### src/rtl/valu_pkg.sv
// rtl/valu_pkg.sv - shared VALU opcodes, sequencer state encoding and lane defaults
package valu_pkg;

  localparam int DEF_LANES  = 4;
  localparam int DEF_LANE_W = 8;

  localparam logic [2:0] VALU_OP_ADD = 3'b000;
  localparam logic [2:0] VALU_OP_MUL = 3'b001;

  typedef enum logic [1:0] {
    SEQ_IDLE = 2'd0,
    SEQ_RUN  = 2'd1,
    SEQ_DONE = 2'd2
  } seq_state_e;

  function automatic logic is_legal_op(input logic [2:0] op);
    return (op == VALU_OP_ADD) || (op == VALU_OP_MUL);
  endfunction

endpackage

### src/rtl/valu.sv
// rtl/valu.sv - 8-bit vector ALU lane: ADD and MUL, results truncated to lane width
//
// Ports:
//   in1, in2 : lane operands
//   VALUOp   : operation code (ADD / MUL); undefined codes yield zero
//   out      : lane result, carry / upper product bits discarded
module valu
  import valu_pkg::*;
#(
  parameter int W = DEF_LANE_W
) (
  input  logic [W-1:0] in1,
  input  logic [W-1:0] in2,
  input  logic [2:0]   VALUOp,
  output logic [W-1:0] out
);

  always_comb begin
    out = '0;
    case (VALUOp)
      VALU_OP_ADD: out = in1 + in2;
      VALU_OP_MUL: out = in1 * in2;
      default:     out = '0;
    endcase
  end

endmodule

### src/rtl/valu_lane_sequencer.sv
// rtl/valu_lane_sequencer.sv - steps a packed vector through one VALU, one byte lane per cycle
//
// Ports:
//   clock, reset_n : clock and synchronous active-low reset
//   start          : request, sampled only in IDLE
//   op             : VALU op code (ADD / MUL legal)
//   va, vb         : packed vector operands, lane i at [LANE_W*i +: LANE_W]
//   lane_mask      : bit i set processes lane i, clear passes va lane i through
//   busy           : high in RUN and DONE
//   done           : one-cycle completion pulse, result valid in that cycle
//   err            : with done, flags an illegal op
//   result         : assembled vector result, held until the next legal run
module valu_lane_sequencer
  import valu_pkg::*;
#(
  parameter int LANES  = DEF_LANES,
  parameter int LANE_W = DEF_LANE_W
) (
  input  logic                    clock,
  input  logic                    reset_n,
  input  logic                    start,
  input  logic [2:0]              op,
  input  logic [LANES*LANE_W-1:0] va,
  input  logic [LANES*LANE_W-1:0] vb,
  input  logic [LANES-1:0]        lane_mask,
  output logic                    busy,
  output logic                    done,
  output logic                    err,
  output logic [LANES*LANE_W-1:0] result
);

  localparam int CNT_W = (LANES > 1) ? $clog2(LANES) : 1;
  localparam logic [CNT_W-1:0] LAST_LANE = CNT_W'(LANES - 1);

  seq_state_e              state, state_n;
  logic [CNT_W-1:0]        cnt;
  logic [LANES*LANE_W-1:0] a_q, b_q;
  logic [2:0]              op_q;
  logic [LANES-1:0]        mask_q;
  logic                    err_flag;
  logic [LANES-1:0]        lane_we;

  logic [LANE_W-1:0]       valu_in1, valu_in2, valu_out;
  logic [2:0]              valu_op;

  // Next state and status outputs
  always_comb begin
    state_n = state;
    busy    = 1'b0;
    done    = 1'b0;
    err     = 1'b0;
    case (state)
      SEQ_IDLE: begin
        if (start) state_n = is_legal_op(op) ? SEQ_RUN : SEQ_DONE;
      end
      SEQ_RUN: begin
        busy = 1'b1;
        if (cnt == LAST_LANE) state_n = SEQ_DONE;
      end
      SEQ_DONE: begin
        busy    = 1'b1;
        done    = 1'b1;
        err     = err_flag;
        state_n = SEQ_IDLE;
      end
      default: state_n = SEQ_IDLE;
    endcase
  end

  always_ff @(posedge clock) begin
    if (!reset_n) begin
      state    <= SEQ_IDLE;
      cnt      <= '0;
      a_q      <= '0;
      b_q      <= '0;
      op_q     <= VALU_OP_ADD;
      mask_q   <= '0;
      err_flag <= 1'b0;
    end else begin
      state <= state_n;
      if (state == SEQ_IDLE && start) begin
        if (is_legal_op(op)) begin
          a_q      <= va;
          b_q      <= vb;
          op_q     <= op;
          mask_q   <= lane_mask;
          cnt      <= '0;
          err_flag <= 1'b0;
        end else begin
          // Illegal op: operands stay as they were, only the error is recorded
          err_flag <= 1'b1;
        end
      end else if (state == SEQ_RUN) begin
        cnt <= cnt + 1'b1;
      end
    end
  end

  // The VALU only ever sees the latched op while lanes are being stepped;
  // otherwise it idles on a zero ADD.
  always_comb begin
    valu_in1 = '0;
    valu_in2 = '0;
    valu_op  = VALU_OP_ADD;
    if (state == SEQ_RUN) begin
      valu_in1 = a_q[cnt*LANE_W +: LANE_W];
      valu_in2 = b_q[cnt*LANE_W +: LANE_W];
      valu_op  = op_q;
    end
  end

  valu #(.W(LANE_W)) u_valu (
    .in1    (valu_in1),
    .in2    (valu_in2),
    .VALUOp (valu_op),
    .out    (valu_out)
  );

  assign lane_we = (state == SEQ_RUN) ? (LANES'(1) << cnt) : '0;

  always_ff @(posedge clock) begin
    if (!reset_n) begin
      result <= '0;
    end else begin
      for (int i = 0; i < LANES; i++) begin
        if (lane_we[i])
          result[i*LANE_W +: LANE_W] <= mask_q[i] ? valu_out : a_q[i*LANE_W +: LANE_W];
      end
    end
  end

endmodule

### config.mk
export PLATFORM = ihp-sg13g2
export DESIGN_NAME = valu_lane_sequencer
export DESIGN_NICKNAME = d
export VERILOG_FILES = /design/src/rtl/valu_pkg.sv /design/src/rtl/valu.sv /design/src/rtl/valu_lane_sequencer.sv
export SDC_FILE = /design/constraint.sdc
export NUM_CORES = 1
export LEC_CHECK = 0
export ABC_AREA = 1
export BUFFER_PORTS_ARGS = -buffer_cell sg13g2_buf_2
export CORE_MARGIN = 22
export CORE_UTILIZATION = 40
export DETAILED_ROUTE_END_ITERATION = 16
export PLACE_DENSITY = 0.62
export SYNTH_ARGS = -nofsm -noshare
export SYNTH_HDL_FRONTEND = slang
export SYNTH_HIERARCHICAL = 1
export SYNTH_SLANG_ARGS = --single-unit
### constraint.sdc
create_clock -name clock -period 6.1 [get_ports clock]
set_input_delay 0.305 -clock clock [delete_from_list [all_inputs] [get_ports clock]]
set_output_delay 0.305 -clock clock [all_outputs]
set_load 0.01 [all_outputs]
# Word-level counts from Yosys, hierarchy flattened
# Index checks and enable logic that the tools add are counted.
# Widths: inputs -> output; s select.
totals:
  ff_bits: 108
  in_bits: 74
  out_inout_bits: 35
  wordCells: 55
op_classes:
  addsub: 2
  multipliers: 1
  n_eq_ne: 8
  shift: 3
  muxes: 20
  reduce_logical: 10
ops:
  columns: ["cell", "count"]
  rows:
  - ["$shiftx 32x6->8", 2]
  - ["$mux 8", 6]
  - ["$pmux 8 s2", 1]
  - ["$mux 2", 6]
  - ["$add 8x8->8", 1]
  - ["$mul 8x8->8", 1]
  - ["$eq 3x1->1 const B", 2]
  - ["$logic_not 3->1", 2]
  - ["$reduce_and 2->1", 3]
  - ["$eq 2x2->1 const B", 2]
  - ["$mux 1", 4]
  - ["$mux 4", 1]
  - ["$ne 2x2->1 const B", 2]
  - ["$pmux 2 s2", 1]
  - ["$shl 1x2->4 const A", 1]
  - ["$mux 3", 1]
  - ["$add 2x1->2 const B", 1]
  - ["$eq 2x1->1 const B", 1]
  - ["$logic_not 2->1", 1]
  - ["$ne 2x1->1 const B", 1]
  - ["$reduce_bool 2->1", 1]
  - ["$reduce_or 2->1", 1]
  - ["$logic_and 1x1->1", 1]
  - ["$logic_or 1x1->1", 1]

# Longest topological paths before layout
# Gate-level depths: netlist of run 1.
depth:
  depth_word: 5
  ltp_mapped: 32

# Modules after synthesis
# Netlist of run 1, hierarchy kept.
by_module_without_submodules:
  columns: ["mod", "n_inst", "cells_each", "area_per_inst_um2", "seq_area_each_um2"]
  rows:
  - ["valu_lane_sequencer", 1, 585, 9489.9, 5290.8]
  - ["valu", 1, 268, 2396.8, 0.0]

# Worst setup path after synthesis of run 1
# Ideal clock, no wire load.
synth_path:
  path_kind: "register to register"
  from: "register cnt[0]"
  to: "register result[15]"
  setup_ps: 119
  arrival_ps: 2403
  path_slack_ps: 3578
  stages_incl_launch_ff: 25
  path_buffers: 2
  period_less_slack_ps: 2522
  path_cell_list: "dfrbpq_1 > buf_8 > inv_1 > nor2_2 > buf_1 > a22oi_1 > a21oi_1 > nand2_2 > xnor2_1 > xnor2_1 > nand3_1 > nand3_1 > nand3_1 > and2_1 > inv_2 > nor2_2 > o21ai_1 > nand2_2 > nand2_1 > nand2_1 > nand3_1 > nand2_1 > mux2_1 > nor2_1 > nor2_1"
synth_via:
  elab_chain_cells: 5
  word_cells_on_any_way: 10
  classes_between: "add/sub: 1; mul: 1; shift: 3; mux: 5"
synth_rtl:
  columns: ["element", "line_no", "rtl"]
  rows:
  - ["from (decl)", "valu_lane_sequencer.sv:36", "logic [CNT_W-1:0] cnt;"]
  - ["from (signal assigned)", "valu_lane_sequencer.sv:94", "cnt <= cnt + 1'b1;"]
  - ["$shiftx 32x6->8 *", "valu_lane_sequencer.sv:107", "valu_in2 = b_q[cnt*LANE_W +: LANE_W];"]
  - ["$mux 8 *", "valu_lane_sequencer.sv:105", "if (state == SEQ_RUN) begin"]
  - ["via valu_in2[3]", "valu_lane_sequencer.sv:43", "logic [LANE_W-1:0] valu_in1, valu_in2, valu_out;"]
  - ["$mul 8x8->8 / $add 8x8->8 (equally long branches)", "valu.sv:22, valu.sv:21", null]
  - ["$pmux 8 s2 *", "valu.sv:20", "case (VALUOp)"]
  - ["via valu_out[7]", "valu_lane_sequencer.sv:43", null]
  - ["$mux 8 *", "valu_lane_sequencer.sv:127", "result[i*LANE_W +: LANE_W] <= mask_q[i] ? valu_out : a_q[i*LANE_W +: LANE_W];"]
  - ["to (signal, indexed assignment)", "valu_lane_sequencer.sv:127", null]
  - ["to (decl)", "valu_lane_sequencer.sv:29", "output logic [LANES*LANE_W-1:0] result"]
# Mark *: on every way through the listed nets, which the timed path passes. The rest lies on a longest branch.
# A chain may end at the register's enable or synchronous reset.

# Worst setup path after layout of run 1
# Same ends and word-level chain as after synthesis.

==> results.yml, run 1 <==
run_status:
  outcome: "finished with violations"
  failed_checks: "fanout limit"
finish:
  fill_cells: 1830
  layout_common_cells: "nor2_1 (191), dfrbpq_1 (108), tiehi (108), buf_2 (108), nand2_1 (83)"
  final_area_um2: 14400
  seqCellArea_um2: 5290
  mostFrequentLayoutCell: "nor2_1"
  diodes: 0
  drive_gt1_frac: 0.151
  multi_input_area_um2: 5810
  fin_nets: 1174
  area_delta_synth_final_pct: 21.0
setup_path:
  required_ns: 6.30
  crit_arrival_ns: 3.43
  cp_cell_sequence: "nand2_2 -> inv_1 -> buf_1 -> buf_1 -> a22oi_1 -> a21oi_1 -> nand2_1 -> xnor2_1 -> xnor2_1 -> nand3_1 -> nand3_1 -> nand3_1 -> and2_1 -> inv_2 -> nor2_2 -> o21ai_1 -> nand2_2 -> nand2_1 -> nand2_1 -> nand3_1 -> nand2_1 -> mux2_1 -> nor2_1 -> nor2_1"
  crit_type: "reg -> reg"
  r2r_cells: 24
  cp_max_fo: 8
  crit_buf_inv: 4
  startpoint_type: "register"
  critPathCaptureType: "register"
  slowest_delay_ns: 0.30
  r2r-start: "cnt[0]$_SDFFE_PN0P_"
  r2r_end: "result[15]$_SDFFE_PN0P_"
  path_delay_family: "simple AND/OR/NAND/NOR gates"
  crit_slowest_cell: "a21oi_1"
  r2r_slack_ns: 2.87
timing:
  skew_ns: 0.0331
  rsz0062_at_grt: "false"
  maxSlewHeadroom: 0.817
  worst_slack_ns: 2.87
  fin_crit_ns: 3.23
  finalHoldViolations: 0
  drv_fanout: 1
  fin_tns_setup_ns: 0
  finalSetupViolCount: 0
  drv_slew: 0
  fin_crit_sh: 0.529
  tightest_slew_ns: 0.460
  fmax_ghz: 0.310
placement:
  dp_hpwl_um: 22300
  gp_congestion: 0.534
  io_buffers: 108
  pre_cts_ws_ns: 2.90
  place_area_um2: 13600
power:
  p_per_area_nw_per_um2: 120
  power_frac_seq: 0.587
  p_switching_uw: 287
  clockPowerShare: 0.350
  intPower_uw: 1430
  static-leakage-power_uw: 0.974
  finalPower_uw: 1720
  ir_drop_mv: 4.46
  power_frac_comb: 0.063
  swShare: 0.167
cts:
  ctsHoldBuffers: 0
  clk_pin_slew_worst_paths_ns: 0.03
  cts_setup_buffers: 0
  cts.repair.resized: 0
  cts_buffer_depth: 2
  numCtsBuffers: 17
  h-tree-depth: 4
  cts_tree: "built"
  clock_latency_ns: 0.32
  cts.sinks: 108
  clockRootBuffer: "buf_8"
floorplanning:
  num_rows: 45
  taps: 0
  dieArea_um2: 46800
  core_area_um2: 29200
  ios: 109
  start_util: 0.407
  die_y_um: 216
  die_w_um: 216
routing:
  vias_per_cell: 5.47
  routed_wl_um: 27000
  drt-initial-drc-count: 221
  vias: 6026
  drcViolationCount: 0
  first_pass_iters: 4
  ant_nets: 0
  wl_per_cell_um: 24.5
yosys:
  syn_area_um2: 11900
  syn_avg_cell_area_um2: 13.9
  netlist_instances: 853
  synth_cell_type_count: 28
  ys_seq_elements: 108
  yosysWarningCount: 4
  seq_area_frac_synth: 0.445
worst_hold_path:
  hold_path_depth: 3
  hold_end: "a_q[18]$_SDFFE_PN0P_"
  hp-start: "va[18]"
  hold_class: "in -> reg"
grt:
  antenna_found_initial: 0
  grt_max_degree: 17
  grtUsageTotal: 0.0773
  grt_pass1_vias: 6315
  grt-ovfl-total: 0
  grt_pass1_wl_um: 41600
job:
  drv_cap: 0
-- metal layers --
layer / global-route usage / up-vias / wire length [um]
Metal3: 0.129 / 93 / 12400
Metal5: 0 / - / 10
Metal1: - / 3281 / -
Metal2: 0.186 / 2650 / 14000
Metal4: 0 / 2 / 598
-- power groups by stage --
| stage | clock network, uW | logic, uW | registers, uW |
|---|---|---|---|
| final | 603 | 108 | 1010 |
| after floorplan | 0 | 69.1 | 1010 |
| after detailed placement | 0 | 107 | 1020 |
| after global routing | 647 | 122 | 1010 |
| after CTS | 614 | 108 | 1010 |
| after global placement | 0 | 105 | 1020 |
-- sequential cells by signal (all words and copies together), names as in the netlist --
signal and flops:
state 2, op_q 3, err_flag 1, cnt 2, a_q 32, mask_q 4, result 32, b_q 32
-- layout make-up --
type                       count  area share
multi-input combinational    643       0.404
tie                          108      0.0545
clock inverter                 4     0.00151
clock buffer                  17      0.0521
sequential                   108       0.368
timing repair buffer         167      0.0979
inverter                      55      0.0227
-- per-stage QoR --
stage / hold WS, ns / std cells / utilization
6_report: 0.175 / 1102 / 0.492
5_1_grt: 0.0974 / 1102 / 0.492
4_1_cts: 0.164 / 1102 / 0.492
3_5_place_dp: 0.272 / 1081 / 0.466
3_3_place_gp: 0.269 / 1081 / 0.466
2_1_floorplan: 0.254 / 960 / -
-- synthesized netlist by cell type --
cell        n  area, um2
buf_1      21        152
buf_2      19        172
tiehi       1       7.26
mux2_1     16        290
nand2b_2    1       14.5
o21ai_1    48        435
buf_4       1       14.5
xor2_1     15        218
xnor2_1    20        290
inv_4       2       21.8
nor2_2      8       87.1
nand3b_1    1       12.7
nor2b_1    21        191
dfrbpq_1  108       5290
inv_1      44        240
nand2b_1    6       54.4
a21oi_1    63        572
buf_8       5        118
a22oi_1    32        347
nand2_1    83        602
inv_2       9       65.3
and2_1      3       27.2
a21oi_2     2       29.0
nor2_1    191       1390
a21o_1      2       25.4
nand3_1    40        363
nand2_2    19        207
nor3_1     72        653
-- worst register-to-register path: stages, from the launching register on --
cell and delay, ns:
dfrbpq_1 0.25, nand2_2 0.12, inv_1 0.06, buf_1 0.15, buf_1 0.21, a22oi_1 0.12, a21oi_1 0.30, nand2_1 0.16
xnor2_1 0.15, xnor2_1 0.13, nand3_1 0.21, nand3_1 0.13, nand3_1 0.12, and2_1 0.10, inv_2 0.03, nor2_2 0.04
o21ai_1 0.14, nand2_2 0.09, nand2_1 0.05, nand2_1 0.05, nand3_1 0.05, nand2_1 0.18, mux2_1 0.19, nor2_1 0.08
nor2_1 0.05
-- how the worst max path moves through the flow --
stage                               to  cells after the start  slack [ns]                start
6_report       result[15]$_SDFFE_PN0P_                     24        2.87  cnt[0]$_SDFFE_PN0P_
5_1_grt        result[15]$_SDFFE_PN0P_                     30        2.55  cnt[1]$_SDFFE_PN0P_
4_1_cts        result[15]$_SDFFE_PN0P_                     25        2.90  cnt[0]$_SDFFE_PN0P_
3_5_place_dp   result[15]$_SDFFE_PN0P_                     25        2.90  cnt[0]$_SDFFE_PN0P_
3_3_place_gp   result[15]$_SDFFE_PN0P_                     25        2.94  cnt[0]$_SDFFE_PN0P_
2_1_floorplan  result[15]$_SDFFE_PN0P_                     24        3.58  cnt[0]$_SDFFE_PN0P_
-- kinds of logic after synthesis --
group / synth area share
AO/OA/AOI/OAI: 0.119
XOR/XNOR: 0.0427
buffers and inverters: 0.0659
flip-flops: 0.445
multiplexers: 0.0244
other: 0.000611
AND/OR/NAND/NOR: 0.303
Note: power is estimated with default switching activity, not from simulation.
==> inputs of run 2 (changes only) <==
- clock period: 6.1 -> 3.1 ns (I/O delays scaled with it)
==> run 2 against run 1 <==
Effect of this change: the run still ends with fanout limit unresolved; clock power up 96%; critical path type unchanged; clock-buffer cell count unchanged; cell count up 2.0%; maximum frequency up 14%; die area unchanged; worst hold slack worse by 0.13 ns; via count up 1.0%; critical path depth down 4.
==> results.yml, run 2 (same netlist as run 1, synthesis figures left out) <==
run_status:
  outcome: "finished with violations"
  failed_checks: "fanout limit"
grt:
  grtUsageTotal: 0.0777
  use_metal3: 0.130
  antenna_found_initial: 0
  grt.metal4_usage: 0.000563
  grt_pass1_vias: 6298
  grt_max_degree: 17
  metal2_usage: 0.187
  busiest_layer: "Metal2"
  grt-ovfl-total: 0
  grt_pass1_wl_um: 41900
timing:
  drv_slew: 0
  finalSetupViolCount: 0
  fmax_ghz: 0.353
  fin_crit_sh: 0.915
  skew_ns: 0.00755
  tightest_slew_ns: 0.387
  fin_tns_setup_ns: 0
  maxSlewHeadroom: 0.846
  rsz0062_at_grt: "false"
  finalHoldViolations: 0
  drv_fanout: 1
  fin_crit_ns: 2.84
setup_path:
  r2r_slack_ns: 0.26
  cp_max_fo: 7
  crit_slowest_cell: "a21oi_1"
  critPathCaptureType: "register"
  cp_cell_sequence: "inv_1 -> nor2_2 -> a22oi_1 -> a21oi_1 -> nand2_1 -> xnor2_1 -> xnor2_1 -> nand3_1 -> buf_1 -> inv_1 -> nand3_1 -> nand3b_1 -> nand2_1 -> nand2_1 -> nor2b_1 -> xnor2_1 -> nand2_1 -> o21ai_1 -> a21oi_1 -> a21oi_1"
  r2r_cells: 20
  crit_type: "reg -> reg"
  crit_top_cell: "nand2_1"
  r2r_end: "result[29]$_SDFFE_PN0P_"
  r2r-start: "cnt[0]$_SDFFE_PN0P_"
  crit_arrival_ns: 3.01
  startpoint_type: "register"
  required_ns: 3.27
  slowest_delay_ns: 0.31
power:
  intPower_uw: 2820
  finalPower_uw: 3380
  p_per_area_nw_per_um2: 231
  p_switching_uw: 557
  power_frac_seq: 0.588
  static-leakage-power_uw: 0.965
  swShare: 0.165
  clockPowerShare: 0.348
  ir_drop_mv: 3.62
  power_frac_comb: 0.064
routing:
  wl_per_cell_um: 24.1
  vias_per_cell: 5.41
  routed_wl_um: 27100
  first_pass_iters: 4
  drcViolationCount: 0
  vias: 6086
  drt-initial-drc-count: 259
  ant_nets: 0
placement:
  dp_hpwl_um: 22600
  place_area_um2: 13800
  gp_congestion: 0.531
  io_buffers: 108
  dp_cells: 1099
floorplanning:
  dieArea_um2: 46800
  start_util: 0.407
  die_w_um: 216
  num_rows: 45
  core_area_um2: 29200
  ios: 109
  taps: 0
  die_y_um: 216
cts:
  numCtsBuffers: 17
  clock_latency_ns: 0.30
  clk_pin_slew_worst_paths_ns: 0.03
  cts_buffer_depth: 2
  ctsHoldBuffers: 0
  clockRootBuffer: "buf_8"
  cts_tree: "built"
  h-tree-depth: 4
  cts.sinks: 108
worst_hold_path:
  hold_end: "a_q[21]$_SDFFE_PN0P_"
  hp-start: "va[21]"
  hold_class: "in -> reg"
  hold_path_depth: 3
finish:
  mostFrequentLayoutCell: "nor2_1"
  drive_gt1_frac: 0.164
  layout_common_cells: "nor2_1 (191), buf_2 (113), tiehi (108)"
  reg_top3: "a_q (32), b_q (32), result (32)"
  final_area_um2: 14600
  diodes: 0
  area_delta_synth_final_pct: 23.0
  fin_nets: 1196
  finalNonFillerCells: 1124
job:
  drv_cap: 0
-- run 2: how the worst max path moves through the flow --
stage,from,depth (start not counted),slack (ns),endpoint
finish,cnt[0]$_SDFFE_PN0P_,20,0.26,result[29]$_SDFFE_PN0P_
global route,cnt[1]$_SDFFE_PN0P_,28,0.02,result[23]$_SDFFE_PN0P_
CTS,cnt[0]$_SDFFE_PN0P_,23,0.08,result[15]$_SDFFE_PN0P_
detailed placement,cnt[0]$_SDFFE_PN0P_,23,0.10,result[15]$_SDFFE_PN0P_
global placement,cnt[0]$_SDFFE_PN0P_,24,0.15,result[15]$_SDFFE_PN0P_
floorplan,cnt[0]$_SDFFE_PN0P_,24,0.58,result[15]$_SDFFE_PN0P_
-- run 2: area by class of cell --
cell class,instances,area (um2)
Clock buffer,17,749
Clock inverter,4,21.8
Fill cell,1797,14600
Inverter,55,328
Multi-Input combinational cell,643,5860
Sequential cell,108,5290
Tie cell,108,784
Timing Repair Buffer,189,1580
-- run 2: power by group through the flow --
stage          logic (uW)  clock network (uW)  registers (uW)
2_1_floorplan         136                   0            2000
3_3_place_gp          210                   0            2010
3_5_place_dp          212                   0            2010
4_1_cts               213                1200            1990
5_1_grt               243                1250            1990
6_report              216                1180            1990
-- run 2: repair_timing --
action / CTS / global route
setup endpoints to repair: 0 / 16
setup buffers: 0 / 4
resized for setup: 0 / 13
-- run 2: per-stage QoR --
step	hold slack [ns]	utilization	worst slack (ns)
finish	0.0428	0.500	0.264
global placement	0.287	0.471	0.154
global route	0.0154	0.500	0.0209
detailed placement	0.287	0.471	0.100
floorplan	0.254	-	0.578
CTS	0.0254	0.497	0.0839
-- run 2: per-layer routing --
layer   part of all wire  up-vias  routed length, um
Metal1                 -     3330                  -
Metal2              0.51     2638              13900
Metal4             0.022        4                602
Metal3              0.46      114              12500
Metal5            0.0019        -                 51
-- run 2: worst max-delay path, delay by kind of cell (launching register included) --
| family | cells | cell delay, ns |
|---|---|---|
| and+or+nand+nor | 9 | 0.98 |
| AOI/OAI and AO/OA | 5 | 0.90 |
| xor gates and xnor gates | 3 | 0.38 |
| DFF | 1 | 0.22 |
| buffers and inverters | 3 | 0.22 |
==> inputs of run 3 (changes only) <==
- CORE_MARGIN: 22 -> default
- CTS_BUF_LIST: default -> sg13g2_buf_8
- SYNTH_HIERARCHICAL: 1 -> default
==> run 3 against run 2 <==
Effect of this change: the flow still finishes with violations (fanout limit); register-to-register slack better by 0.09 ns; die area down 3.5%; clock-buffer cell count unchanged; first-iteration DRC count up 12%; sequential power about the same; combinational power up 10%; maximum frequency up 3.4%; synthesized cell count up 14%; synthesized area up 6.1%; core utilization down 1.8 points; highest routed layer is now Metal4.
==> results.yml, run 3 <==
power:
  p_per_area_nw_per_um2: 199
  finalPower_uw: 2960
  ir_drop_mv: 9.92
  static-leakage-power_uw: 1.04
  clockPowerShare: 0.251
  swShare: 0.175
  power_frac_comb: 0.081
  intPower_uw: 2440
  power_frac_seq: 0.669
  p_switching_uw: 518
finish:
  layout_common_cells: "nand2_1 (174), a21oi_1 (153), inv_1 (122)"
  drive_gt1_frac: 0.154
  area_delta_synth_final_pct: 17.8
  multi_input_area_um2: 6130
  fill_cells: 1954
  fin_nets: 1302
  diodes: 0
  seqCellArea_um2: 5290
  finalNonFillerCells: 1230
  mostFrequentLayoutCell: "nand2_1"
  reg_top3: "a_q (32), b_q (32), result (32)"
cts:
  clock_latency_ns: 0.24
  clk_pin_slew_worst_paths_ns: 0.03
  numCtsBuffers: 17
  clockRootBuffer: "buf_8"
  ctsHoldBuffers: 0
  cts.sinks: 108
  cts_buffer_depth: 2
  cts_tree: "built"
  h-tree-depth: 4
floorplanning:
  start_util: 0.410
  ios: 109
  taps: 0
  core_area_um2: 30800
  die_y_um: 213
  num_rows: 46
  dieArea_um2: 45200
  die_w_um: 213
setup_path:
  startpoint_type: "register"
  crit_top_cell: "nand2_1"
  slowest_delay_ns: 0.26
  critPathCaptureType: "register"
  cp_cell_sequence: "buf_1 -> nor2_2 -> nand2_1 -> nand2_1 -> nand2b_1 -> nand2_1 -> inv_1 -> a21oi_1 -> and2_1 -> nor2_1 -> or2_1 -> a21o_1 -> a21o_1 -> nand2_1 -> nand2b_1 -> nand2_1 -> nand2b_1 -> nand2_1 -> xnor2_1 -> nand2_1 -> nand3_1 -> nand2_2 -> a21oi_2"
  cp_max_fo: 8
  crit_type: "reg -> reg"
  required_ns: 3.21
  crit_arrival_ns: 2.85
  r2r_cells: 23
  crit_slowest_cell: "dfrbpq_1"
yosys:
  synth_flop_cell: "dfrbpq_1"
  synth_most_common_cell: "nand2_1"
  yosysWarningCount: 1
  syn_area_um2: 12600
  synth_cell_type_count: 32
  synth.area.top_cells: "dfrbpq_1 (42%), a21oi_1 (11%), nand2_1 (10%), o21ai_1 (7.8%), nand3_1 (5.8%)"
  yosysTopAreaCellShare: 0.419
  ys_seq_elements: 108
  seq_area_frac_synth: 0.419
  syn_avg_cell_area_um2: 13.0
  yosys-top-cells-count: "nand2_1 (174), a21oi_1 (153), inv_1 (118)"
  netlist_instances: 971
  yosysTopAreaCell: "dfrbpq_1"
routing:
  drt-initial-drc-count: 289
  vias_per_cell: 5.50
  first_pass_iters: 4
  vias: 6771
  wl_per_cell_um: 23.7
  drcViolationCount: 0
  ant_nets: 0
  routed_wl_um: 29100
grt:
  grt-ovfl-total: 0
  antenna_found_initial: 0
  grt_pass1_vias: 6880
  grt_max_degree: 17
  grt_pass1_wl_um: 44700
  grtUsageTotal: 0.0870
timing:
  finalSetupViolCount: 0
  fin_crit_sh: 0.885
  drv_slew: 0
  drv_fanout: 1
  fin_tns_setup_ns: 0
  tightest_slew_ns: 0.513
  maxSlewHeadroom: 0.795
  fmax_ghz: 0.365
  skew_ns: 0.0106
  finalHoldViolations: 0
  fin_crit_ns: 2.74
worst_hold_path:
  hold_path_depth: 3
  hold_class: "in -> reg"
placement:
  io_buffers: 108
  gp_congestion: 0.527
  dp_hpwl_um: 24500
  dp_cells: 1206
run_status:
  outcome: "finished with violations"
  failed_checks: "fanout limit"
job:
  drv_cap: 0
[run 3: logic make-up (layout without fill, tap and decap cells)]
kind of cell / Yosys count / in the layout / synth area share
buffers and inverters: 170 / 322 / 0.0938
DFF: 108 / 108 / 0.419
and+or+nand+nor: 396 / 396 / 0.261
other: 1 / 108 / 0.000575
xor gates and xnor gates: 19 / 19 / 0.0219
AOI/OAI and AO/OA: 277 / 277 / 0.204
[run 3: final cells by class]
class / count / area share
timing repair buffer: 177 / 0.102
sequential: 108 / 0.356
tie: 108 / 0.0528
clock inverter: 4 / 0.00147
multi-input combinational: 692 / 0.413
inverter: 124 / 0.0476
clock buffer: 17 / 0.0270
[run 3: path summary, 6_finish.rpt]
check | slack [ns] | end | start
min | 0.12 | a_q[26]$_SDFFE_PN0P_ | va[26]
max | 0.36 | result[23]$_SDFFE_PN0P_ | cnt[0]$_SDFFE_PN0P_
max reg2reg | 0.36 | result[23]$_SDFFE_PN0P_ | cnt[0]$_SDFFE_PN0P_
min reg2reg | 0.29 | b_q[6]$_SDFFE_PN0P_ | b_q[6]$_SDFFE_PN0P_
[run 3: critical path, delay by kind of cell (launching register included)]
family / cells / cell delay, ns
DFF: 1 / 0.26
xor gates and xnor gates: 1 / 0.09
and+or+nand+nor: 16 / 1.53
AOI/OAI and AO/OA: 4 / 0.47
buffers and inverters: 2 / 0.27
[run 3: per-layer routing]
layer / wire, um / up-vias / global-route usage
Metal5: 0 / - / 0
Metal4: 671 / 0 / 0
Metal3: 13200 / 101 / 0.144
Metal2: 15200 / 3006 / 0.211
Metal1: - / 3664 / -
[run 3: stage by stage]
step           area (um2)   util  hold slack [ns]  worst slack (ns)
2_1_floorplan       13400      -            0.266             0.881
4_1_cts             14800  0.481           0.0973             0.241
3_5_place_dp        14400  0.467            0.279             0.262
3_3_place_gp        14400  0.467            0.277             0.334
6_report            14900  0.482            0.117             0.357
5_1_grt             14900  0.482           0.0752          -0.00616
[run 3: power groups by stage]
stage | combinational (uW) | sequential [uW] | clock (uW)
global route | 270 | 1980 | 808
floorplan | 157 | 1990 | 0
finish | 238 | 1980 | 741
detailed placement | 235 | 2000 | 0
CTS | 236 | 1980 | 758
global placement | 233 | 2000 | 0
[run 3: timing repair]
action,CTS,global route
resized for setup,0,3
setup buffers,0,3
setup endpoints to repair,0,8
